[src/rtl/source_controller.sv]
// Source-domain control stage of the AHB-to-AHB bridge: packs requests into the
// request FIFO, returns read responses with a watchdog, and runs the source sleep handshake.
module source_controller #(
  parameter int unsigned ADDR_WIDTH = 32,
  parameter int unsigned DATA_WIDTH = 32,
  parameter int unsigned TIMEOUT    = 1024,
  parameter int unsigned CNT_W      = 11
) (
  input  logic                             i_clk_source,
  input  logic                             i_rst_source,
  input  logic                             i_valid,
  input  logic                             i_rd0_wr1,
  input  logic [ADDR_WIDTH-1:0]            i_addr,
  input  logic [DATA_WIDTH-1:0]            i_wr_data,
  output logic                             o_ready,
  output logic                             o_rd_valid,
  output logic [DATA_WIDTH-1:0]            o_rd_data,
  output logic                             o_rd_err,
  input  logic                             req_fifo_full,
  input  logic                             req_fifo_empty,
  output logic                             req_fifo_wr_en,
  output logic [ADDR_WIDTH+DATA_WIDTH+1:0] o_packet,
  input  logic                             rsp_fifo_empty,
  input  logic [DATA_WIDTH:0]              i_rsp_packet,
  output logic                             rsp_fifo_rd_en,
  input  logic                             i_source_sleep_req,
  output logic                             o_source_sleep_ack,
  output logic                             source_sleep_status,
  input  logic                             sink_sleep_status,
  output logic                             reset_flag
);

  localparam int unsigned STALE_W = 2;

  typedef enum logic [1:0] {
    ST_IDLE,
    ST_WAIT_RSP,
    ST_DRAIN,
    ST_SLEEP
  } state_t;

  state_t               state_q, state_n;
  logic [CNT_W-1:0]     cnt_q, cnt_n;
  logic [STALE_W-1:0]   stale_q, stale_n;
  logic                 accept;
  logic                 discard;
  logic                 match;
  logic                 timeout;
  logic [DATA_WIDTH-1:0] pkt_data;

  // Reads carry no payload; the constant 1 marks a valid packet for the sink.
  assign pkt_data = i_rd0_wr1 ? i_wr_data : DATA_WIDTH'(0);
  assign o_packet = {i_rd0_wr1, 1'b1, i_addr, pkt_data};

  // Next-state, watchdog, stale bookkeeping and FIFO handshakes.
  always_comb begin
    state_n        = state_q;
    cnt_n          = '0;
    stale_n        = stale_q;
    o_ready        = 1'b0;
    accept         = 1'b0;
    match          = 1'b0;
    timeout        = 1'b0;
    req_fifo_wr_en = 1'b0;
    discard        = !rsp_fifo_empty && (stale_q != STALE_W'(0));
    rsp_fifo_rd_en = discard;

    unique case (state_q)
      ST_IDLE: begin
        o_ready        = !req_fifo_full && !i_source_sleep_req;
        accept         = i_valid && !req_fifo_full && !i_source_sleep_req;
        req_fifo_wr_en = accept;
        if (accept) begin
          if (!i_rd0_wr1) state_n = ST_WAIT_RSP;
        end else if (i_source_sleep_req) begin
          state_n = ST_DRAIN;
        end
      end
      ST_WAIT_RSP: begin
        cnt_n = cnt_q + CNT_W'(1);
        if (!rsp_fifo_empty && (stale_q == STALE_W'(0))) begin
          match          = 1'b1;
          rsp_fifo_rd_en = 1'b1;
          state_n        = ST_IDLE;
        end else if (cnt_q == CNT_W'(TIMEOUT - 1)) begin
          timeout = 1'b1;
          state_n = ST_IDLE;
        end
      end
      ST_DRAIN: begin
        if (!i_source_sleep_req) begin
          state_n = ST_IDLE;
        end else if (req_fifo_empty && (stale_q == STALE_W'(0))) begin
          state_n = ST_SLEEP;
        end
      end
      ST_SLEEP: begin
        if (!i_source_sleep_req) state_n = ST_IDLE;
      end
      default: state_n = ST_IDLE;
    endcase

    // A timeout owes one more late response; a discard settles one.
    unique case ({timeout, discard})
      2'b10:   stale_n = (stale_q == STALE_W'(3)) ? stale_q : stale_q + STALE_W'(1);
      2'b01:   stale_n = stale_q - STALE_W'(1);
      default: stale_n = stale_q;
    endcase
  end

  always_ff @(posedge i_clk_source) begin
    if (i_rst_source) begin
      state_q             <= ST_IDLE;
      cnt_q               <= '0;
      stale_q             <= '0;
      o_rd_valid          <= 1'b0;
      o_rd_data           <= '0;
      o_rd_err            <= 1'b0;
      o_source_sleep_ack  <= 1'b0;
      source_sleep_status <= 1'b0;
      reset_flag          <= 1'b1;
    end else begin
      state_q    <= state_n;
      cnt_q      <= cnt_n;
      stale_q    <= stale_n;
      o_rd_valid <= match || timeout;
      if (match) begin
        o_rd_err  <= i_rsp_packet[DATA_WIDTH];
        o_rd_data <= i_rsp_packet[DATA_WIDTH-1:0];
      end else if (timeout) begin
        o_rd_err  <= 1'b1;
        o_rd_data <= '0;
      end
      // Sleep outputs track the state being entered so they release on the exit edge.
      o_source_sleep_ack  <= (state_n == ST_SLEEP);
      source_sleep_status <= (state_n == ST_SLEEP);
      reset_flag          <= !((state_n == ST_SLEEP) && sink_sleep_status);
    end
  end

endmodule

[config.mk]
export PLATFORM = asap7
export DESIGN_NAME = source_controller
export DESIGN_NICKNAME = d
export VERILOG_FILES = /design/src/rtl/source_controller.sv
export SDC_FILE = /design/constraint.sdc
export NUM_CORES = 1
export LEC_CHECK = 0
export BUFFER_PORTS_ARGS = -buffer_cell BUFx2_ASAP7_75t_R
export CAP_MARGIN = 20
export CORE_ASPECT_RATIO = 0.5
export CORE_UTILIZATION = 39
export CORNER = WC
export DETAILED_ROUTE_END_ITERATION = 8
export GPL_TIMING_DRIVEN = 0
export PLACE_DENSITY = 0.74
export RECOVER_POWER = 50
export REMOVE_ABC_BUFFERS = 1
export SLEW_MARGIN = 10
export SYNTH_ARGS = -nofsm -noshare
export SYNTH_HDL_FRONTEND = slang
export SYNTH_SLANG_ARGS = --single-unit
export TNS_END_PERCENT = 20
[constraint.sdc]
# times in ps, capacitances in fF
create_clock -name i_clk_source -period 506 [get_ports i_clk_source]
set_input_delay 25.3 -clock i_clk_source [delete_from_list [all_inputs] [get_ports i_clk_source]]
set_output_delay 25.3 -clock i_clk_source [all_outputs]
set_load 0.5 [all_outputs]
==> impl_metrics.yaml, run 1 <==
sta:
  fin_skew_ps: 4.968
  setup_viol: 0
  period_share_pct: 96.56
  fmax_mhz: 2047
  max_slew_margin_pct: 40.77
  worst-slew-pin-transition_ps: 189.5
  drv_slew: 0
  hold_viol_final: 0
  min_period_ps: 488.6
  rsz0062_at_grt: "no"
routing:
  drtIter0Drc: 141
  wl_per_cell_um: 1.867
  drt_wl_total_um: 1023
  firstDrtPassIters: 4
  drc: 0
  viasPerCell: 6.356
  ant_nets: 0
  vias: 3483
min_path:
  min_to: "stale_q[0]"
  worst_hold_path_type: "in -> reg"
  hold_path_depth: 3
  hold_start: "rsp_fifo_empty"
logic_synthesis:
  synth_flop_cell: "DFFHQNx1"
  synth-async-reset-ratio_pct: 0
  synth-seq-cells: 51
  syn_area_per_cell_um2: 0.1161
  yosys_warnings: 1
  syn_area_um2: 40.53
  syn_inst: 349
  ys_seq_area_share_pct: 36.69
  synth_cell_type_count: 27
clocking:
  cts-root-buf: "BUFx4"
  cts_made_buffers: 5
  cts_buffer_depth: 2
  clock_sinks: 51
  clkTransAtPathRegs_ps: 42
  htree_levels: 2
  clock_latency_ps: 84
  cts_tree: "done"
worst_setup_path:
  cp.arrival_ps: 572
  ff2ff_setup_slack_ps: 17
  r2r_cells: 6
  path_max_fanout: 13
  crit_path_start_kind: "flop"
  r2r_start: "cnt_q[1]"
  critPathRequiredTime_ps: 589
  crit_type: "reg -> reg"
  r2r_end: "o_rd_data[23]"
  crit_path_end_kind: "flop"
grt:
  grt_max_degree: 37
  grt_overflow: 0
  grt_usage_pct: 7.931
  grt_pass1_vias: 3328
  grt_pass1_wl_um: 1550
final_layout:
  final_cell_count_no_fill: 548
  area_growth_pct: 32.34
  fin_nets: 601
  drive_gt1_share_pct: 71.57
  antenna_cells: 0
power:
  leakagePower_nw: 826.1
  powerDensity_nw_per_um2: 3329
  p_total_mw: 0.1786
  peakVddDrop_uv: 1228
floorplan:
  pin_count: 212
  start_util_pct: 40.20
  die_area_um2: 151.2
  rows: 26
  die-height_um: 9.209
  coreArea_um2: 100.8
  die_x_um: 16.42
placed_design:
  placed_cells: 494
  port_buffers: 146
  dp_hpwl_um: 767.7
  gp_congestion: 0.5308
flow_run:
  max_cap_violations: 0
run_status:
  status: "completed"
==> cell usage in the layout, fill, tap and decap left out, types with 2 or more instances in the layout <==
cell type and count:
BUFx6f 3, OA21x2 33, OR5x1 2, BUFx4f 5
AND4x1 2, OAI21x1 3, NOR2x1 2, XOR2x2 2
OR4x1 5, AND3x1 10, OR3x1 4, INVx1 47
DFFHQNx1 51, OA211x2 35, AND2x2 72, NAND2x1 8
BUFx4 5, BUFx2 190, OR2x2 2
==> power by group <==
part	internal (mW)	total [mW]	switching, mW
combinational	0.0187	0.0294	0.0100
clock	0.0240	0.0535	0.0295
sequential	0.0949	0.0957	0.000592
==> worst max-delay path, stage by stage, from the launching register on <==
cell and delay [ps]:
DFFHQNx1 104, OR5x1 81, OR5x2 119, BUFx6f 49, BUFx4f 40, OA211x2 52
OA21x2 37
==> flip-flops by register name (all words and copies together), names as in the netlist <==
signal	count
stale_q	2
reset_flag	1
source_sleep_status	1
o_rd_data	32
o_rd_err	1
cnt_q	11
state_q	2
o_rd_valid	1
==> layout make-up <==
cell class | count | area (um^2)
tie | 1 | 0.04374
clock buffer | 7 | 0.8311
inverter | 48 | 2.114
fill | 527 | 47.20
tap | 52 | 1.516
clock inverter | 1 | 0.07290
multi-input combinational | 190 | 19.20
sequential | 51 | 14.87
timing repair buffer | 198 | 14.99
==> Yosys cell counts (all sizes together), types with 3 or more instances <==
cell type   n  share of area, %
OA21       33               8.3
INV        48               5.2
DFFHQN     51                37
BUF        59                11
OA211      35                10
AND2       72                16
AND3       10               2.2
NAND2       8               1.7
OR3         4              0.86
OR4         5               1.3
OR5         3              0.86
OAI21       3              0.86
==> cell families after synthesis <==
family / after synthesis / synth area share, %
buf+inv: 107 / 15.86
simple gates: 110 / 24.46
flops: 51 / 36.69
compound gates: 77 / 21.69
xor+xnor: 3 / 1.187
other cells: 1 / 0.1079
==> metal layers <==
metal | share of wire, % | wire (um) | global-route usage, % | up-vias
M5 | 11 | 113 | 4.724 | 36
M3 | 39 | 404 | 12.90 | 247
M7 | 0 | 0 | 0 | -
M4 | 11 | 109 | 4.049 | 166
M1 | - | - | - | 1391
M6 | 3.3 | 34 | 3.121 | 4
M2 | 35 | 361 | 16.02 | 1639
==> how the worst max path moves through the flow <==
| stage | from | end | cells after the start |
|---|---|---|---|
| after floorplan | cnt_q[0] | stale_q[0] | 4 |
| after global placement | cnt_q[0] | o_rd_data[11] | 4 |
| after detailed placement | cnt_q[0] | o_rd_data[16] | 6 |
| after CTS | cnt_q[0] | o_rd_data[11] | 6 |
| after global routing | cnt_q[1] | o_rd_data[13] | 6 |
| final | cnt_q[1] | o_rd_data[23] | 6 |
==> stage by stage <==
step	setup slack (ps)	cell area, um^2	util [%]	setup TNS [ps]	hold WS (ps)
finish	17.40	53.64	53.20	0	4.750
global route	7.967	53.64	53.20	0	0.5319
CTS	10.36	53.13	52.69	0	0.2104
detailed placement	-21.23	49.22	48.81	-280.9	42.99
global placement	-80.74	48.36	47.96	-2860	42.72
floorplan	-25.09	36.20	-	-605.8	18.56
==> timing repair <==
| item | 4_1_cts | 5_1_grt |
|---|---|---|
| setup buffers | 1 | 2 |
| hold endpoints to repair | 36 | 1 |
| pin swaps | 1 | 0 |
| gates resized for setup | 1 | 0 |
| endpoints found under the setup margin | 14 | 10 |
| hold buffers | 40 | 1 |
(Power assumes the default switching activity.)
==> run 2, diff against run 1 <==
--- a/config.mk
+++ b/config.mk
@@ -10,6 +10,7 @@
 export CORE_ASPECT_RATIO = 0.5
 export CORE_UTILIZATION = 39
 export CORNER = WC
+export CTS_BUF_LIST = BUFx2_ASAP7_75t_R BUFx4_ASAP7_75t_R BUFx8_ASAP7_75t_R
 export DETAILED_ROUTE_END_ITERATION = 8
 export GPL_TIMING_DRIVEN = 0
 export PLACE_DENSITY = 0.74
==> run 2 against run 1 <==
Die area stayed put. Clock power is 6.9% lower. First-iteration DRC count is 5.0% lower. Critical path depth stayed put. Wire length is 0.20% higher. Sequential share of layout area hardly changed. Non-clock buffer count stayed put.
==> impl_metrics.yaml, run 2 (synthesized netlist as in run 1, its figures left out) <==
run_status:
  status: "completed"
final_layout:
  top_regs: "o_rd_data (32), cnt_q (11)"
  post-route-util_pct: 53.11
  regMostFlops: "o_rd_data"
  layout_commonest_cell: "BUFx2"
  fin_nets: 601
  area_growth_pct: 32.12
  drive_gt1_share_pct: 71.57
  final_area_um2: 53.55
  antenna_cells: 0
  num-fill-cells: 524
  largest_reg_flops: 32
  mostFrequentLayoutCells: "BUFx2, AND2x2, DFFHQNx1, INVx1, OA211x2"
sta:
  hold_viol_final: 0
  max_slew_margin_pct: 40.74
  fmax_mhz: 2046
  rsz0062_at_grt: "no"
  setup_viol: 0
  period_share_pct: 96.60
  worst-slew-pin-transition_ps: 189.6
  setup_slack_ps: 17.19
  drv_slew: 0
  fin_skew_ps: 4.693
  min_period_ps: 488.8
floorplan:
  pin_count: 212
  die_area_um2: 151.2
  die_x_um: 16.42
  rows: 26
  start_util_pct: 40.20
  coreArea_um2: 100.8
  die-height_um: 9.209
power:
  leakagePower_nw: 824.0
  powerDensity_nw_per_um2: 3265
  peakVddDrop_uv: 1136
routing:
  vias: 3483
  ant_nets: 0
  drc: 0
  wl_per_cell_um: 1.870
  viasPerCell: 6.356
  drtIter0Drc: 134
  drt_wl_total_um: 1025
  firstDrtPassIters: 4
worst_setup_path:
  slowest_stage: "OR5x2"
  r2r_cells: 6
  crit_type: "reg -> reg"
  path_max_fanout: 13
  r2r_start: "cnt_q[1]"
  crit_path_start_kind: "flop"
  critPathRequiredTime_ps: 589
  cp.arrival_ps: 572
  path_depth: 6
  r2r_end: "o_rd_data[23]"
  ff2ff_setup_slack_ps: 17
  crit_path_end_kind: "flop"
  cp_slowest_stage_delay_ps: 120
  critPathBufInv: 2
  path_cells: "OR5x1 > OR5x2 > BUFx6f > BUFx4f > OA211x2 > OA21x2"
  cp_top_family: "simple AND/OR/NAND/NOR gates"
clocking:
  clkTransAtPathRegs_ps: 41
  cts_buffer_depth: 2
  clock_sinks: 51
  clock_latency_ps: 83
  cts_tree: "done"
  htree_levels: 2
  cts_made_buffers: 5
  cts-root-buf: "BUFx4"
min_path:
  hold_start: "rsp_fifo_empty"
  worst_hold_path_type: "in -> reg"
  min_to: "stale_q[0]"
  hold_path_depth: 3
grt:
  grt_overflow: 0
  grt_max_degree: 37
  grtUsagem4_pct: 4.049
  grt_usage_pct: 7.931
  grt_pass1_wl_um: 1550
  top_usage_layer: "M2"
  grt_pass1_vias: 3328
  grt_use_m3_pct: 12.90
  gr-usage-m2_pct: 16.02
placed_design:
  dp_slack_ps: -21.23
  gp_congestion: 0.5308
  port_buffers: 146
  place_area_um2: 49.22
  dp_hpwl_um: 767.7
flow_run:
  max_cap_violations: 0
## run 2: cell count changes in the layout (fill, tap and decap cells not counted), sizes merged
cell / delta
BUF: -1
INV: +1
## run 2: per-stage QoR
step	hold WS (ps)	TNS, ps	instances	total power, mW
3_3_place_gp	42.72	-2860	488	0.1244
2_1_floorplan	18.56	-605.8	290	0.1098
5_1_grt	0.6683	0	548	0.1798
4_1_cts	0.07611	0	543	0.1760
3_5_place_dp	42.99	-280.9	494	0.1250
6_report	5.111	0	548	0.1749
## run 2: where the power goes
part	switching (mW)	internal, mW	total, mW
combinational	0.0100	0.0187	0.0294
clock	0.0294	0.0203	0.0498
sequential	0.000592	0.0949	0.0957
## run 2: worst reg2reg max path: stages (launching register included)
cell	delay, ps
DFFHQNx1	104
OR5x1	81
OR5x2	120
BUFx6f	50
BUFx4f	41
OA211x2	55
OA21x2	37
## run 2: cell type report
cell class | count | area (um^2) | area share (%)
inverters | 48 | 2.114 | 3.948
flip-flops and latches | 51 | 14.87 | 27.77
clock inverters | 2 | 0.1312 | 0.2450
repair buffers | 198 | 14.99 | 27.99
well taps | 52 | 1.516 | 2.831
multi-input cells | 190 | 19.20 | 35.86
clock buffers | 6 | 0.6853 | 1.280
tie cells | 1 | 0.04374 | 0.08168
## run 2: worst max-delay path by stage
stage	start	endpoint	slack, ps
floorplan	cnt_q[0]	stale_q[0]	-25
global placement	cnt_q[0]	o_rd_data[11]	-81
detailed placement	cnt_q[0]	o_rd_data[16]	-21
CTS	cnt_q[0]	o_rd_data[3]	11
global route	cnt_q[1]	o_rd_data[13]	8
finish	cnt_q[1]	o_rd_data[23]	17
## run 2: per-layer routing
layer,routed length [um],vias to the layer above
M4,110,166
M1,-,1391
M3,404,245
M6,34,4
M7,0,-
M5,113,36
M2,362,1641
## run 2: timing repair
item	CTS	global route
hold endpoints to repair	36	1
endpoints found under the setup margin	14	8
gates resized for setup	1	0
pin swaps	1	0
setup buffers	1	2
hold buffers	40	1
==> run 3, diff against run 2 <==
--- a/config.mk
+++ b/config.mk
@@ -10,7 +10,7 @@
 export CORE_ASPECT_RATIO = 0.5
 export CORE_UTILIZATION = 39
 export CORNER = WC
-export CTS_BUF_LIST = BUFx2_ASAP7_75t_R BUFx4_ASAP7_75t_R BUFx8_ASAP7_75t_R
+export CTS_BUF_LIST = BUFx16f_ASAP7_75t_R
 export DETAILED_ROUTE_END_ITERATION = 8
 export GPL_TIMING_DRIVEN = 0
 export PLACE_DENSITY = 0.74
==> run 3 against run 2 <==
Flip-flop and latch count unchanged. Final cell count decreased by 7.5%. Clock-buffer cell count decreased by 1. Total power increased by 22%.
==> impl_metrics.yaml, run 3 (synthesized netlist as in run 1, its figures left out) <==
worst_setup_path:
  crit_path_start_kind: "flop"
  crit_type: "reg -> reg"
  r2r_cells: 6
  r2r_end: "o_rd_data[3]"
  critPathRequiredTime_ps: 556
  crit_path_end_kind: "flop"
  path_max_fanout: 13
  ff2ff_setup_slack_ps: 10
  cp.arrival_ps: 546
  r2r_start: "cnt_q[0]"
power:
  seqPwrFrac_pct: 45.7
  peakVddDrop_uv: 1806
  switching_power_mw: 0.04492
  leakagePower_nw: 808.2
  p_total_mw: 0.2127
  clockPowerShare_pct: 42.3
  p_comb_share_pct: 11.9
  p_int_mw: 0.1670
  switching_share_pct: 21.12
  powerDensity_nw_per_um2: 4127
routing:
  drt_wl_total_um: 992
  vias: 3288
  drtIter0Drc: 75
  firstDrtPassIters: 4
  drc: 0
  viasPerCell: 6.485
  wl_per_cell_um: 1.957
  ant_nets: 0
sta:
  period_share_pct: 97.93
  hold_viol_final: 0
  rsz0062_at_grt: "no"
  drv_slew: 0
  fmax_mhz: 2018
  setup-tns-final_ps: 0
  min_period_ps: 495.5
  fin_skew_ps: 3.173
  setup_slack_ps: 10.46
  setup_viol: 0
  worst-slew-pin-transition_ps: 183.5
  max_slew_margin_pct: 42.66
clocking:
  cts_made_buffers: 5
  cts_tree: "done"
  cts-root-buf: "BUFx16f"
  htree_levels: 2
  cts_buffer_depth: 2
  clock_latency_ps: 56
  clock_sinks: 51
  clkTransAtPathRegs_ps: 17
min_path:
  hold_start: "i_rst_source"
  hold_path_depth: 2
  worst_hold_path_type: "in -> reg"
  min_to: "o_rd_valid"
grt:
  grt_max_degree: 37
  grt_usage_pct: 7.740
  grt_pass1_vias: 3150
  grt_overflow: 0
  grt_pass1_wl_um: 1507
final_layout:
  drive_gt1_share_pct: 69.01
  top_regs: "o_rd_data (32), cnt_q (11)"
  largest_reg_flops: 32
  post-route-util_pct: 51.11
  area_growth_pct: 27.16
  num-fill-cells: 526
  mostFrequentLayoutCells: "BUFx2, AND2x2, DFFHQNx1, INVx1, OA211x2"
  regMostFlops: "o_rd_data"
  layout_commonest_cell: "BUFx2"
  antenna_cells: 0
  fin_nets: 560
floorplan:
  coreArea_um2: 100.8
  rows: 26
  pin_count: 212
  die_x_um: 16.42
  start_util_pct: 40.20
  die_area_um2: 151.2
  die-height_um: 9.209
placed_design:
  dp_hpwl_um: 767.7
  dp_slack_ps: -21.23
  gp_congestion: 0.5308
  port_buffers: 146
flow_run:
  max_cap_violations: 0
run_status:
  status: "completed"
==> run 3: cell type report <==
class                   count  area, um^2  area share [%]
clock buffers               5       1.604           3.112
flip-flops and latches     51       14.87           28.85
tie cells                   1     0.04374         0.08487
repair buffers            157       12.00           23.28
inverters                  48       2.114           4.102
well taps                  52       1.516           2.942
clock inverters             3      0.1895          0.3678
multi-input cells         190       19.20           37.26
==> run 3: how the worst max path moves through the flow <==
stage | from | to | slack [ps] | cells after the start
after global placement | cnt_q[0] | o_rd_data[11] | -81 | 4
after CTS | cnt_q[0] | o_rd_data[27] | 13 | 6
after detailed placement | cnt_q[0] | o_rd_data[16] | -21 | 6
final | cnt_q[0] | o_rd_data[3] | 10 | 6
after global routing | cnt_q[0] | o_rd_data[13] | 2 | 6
after floorplan | cnt_q[0] | stale_q[0] | -25 | 4
==> run 3: what timing repair did <==
action	4_1_cts	5_1_grt
setup buffers	1	0
endpoints found under the hold margin	2	0
pin swaps	1	1
resized for setup	1	0
hold buffers	2	0
setup endpoints to repair	14	1
==> run 3: per-stage QoR <==
step                area (um^2)  hold WS [ps]  cells
finish                    51.54         4.087    507
global route              51.54         2.902    507
CTS                       51.25         2.128    505
detailed placement        49.22         42.99    494
global placement          48.36         42.72    488
floorplan                 36.20         18.56    290
==> run 3: power groups by stage <==
stage	combinational [mW]	sequential, mW	clock (mW)
after floorplan	0.0101	0.0997	0
after global placement	0.0246	0.0998	0
after detailed placement	0.0252	0.0998	0
after CTS	0.0254	0.0973	0.0911
after global routing	0.0267	0.0972	0.0937
final	0.0254	0.0972	0.0901
==> run 3: worst max-delay path, cell delays in order, from the launching register on <==
cell and delay, ps:
DFFHQNx1 100, OR5x1 90, OR5x2 117, BUFx6f 48, BUFx4f 40, OA211x2 52
OA21x2 37
==> run 3: metal layers <==
metal | global-route usage [%] | up-vias | share of wire (%) | routed length (um)
M5 | 4.504 | 38 | 11 | 109
M1 | - | 1309 | - | -
M6 | 3.121 | 2 | 3.6 | 36
M4 | 4.496 | 164 | 11 | 108
M3 | 12.50 | 237 | 39 | 387
M2 | 15.30 | 1538 | 35 | 350
M7 | 0 | - | 0 | 0
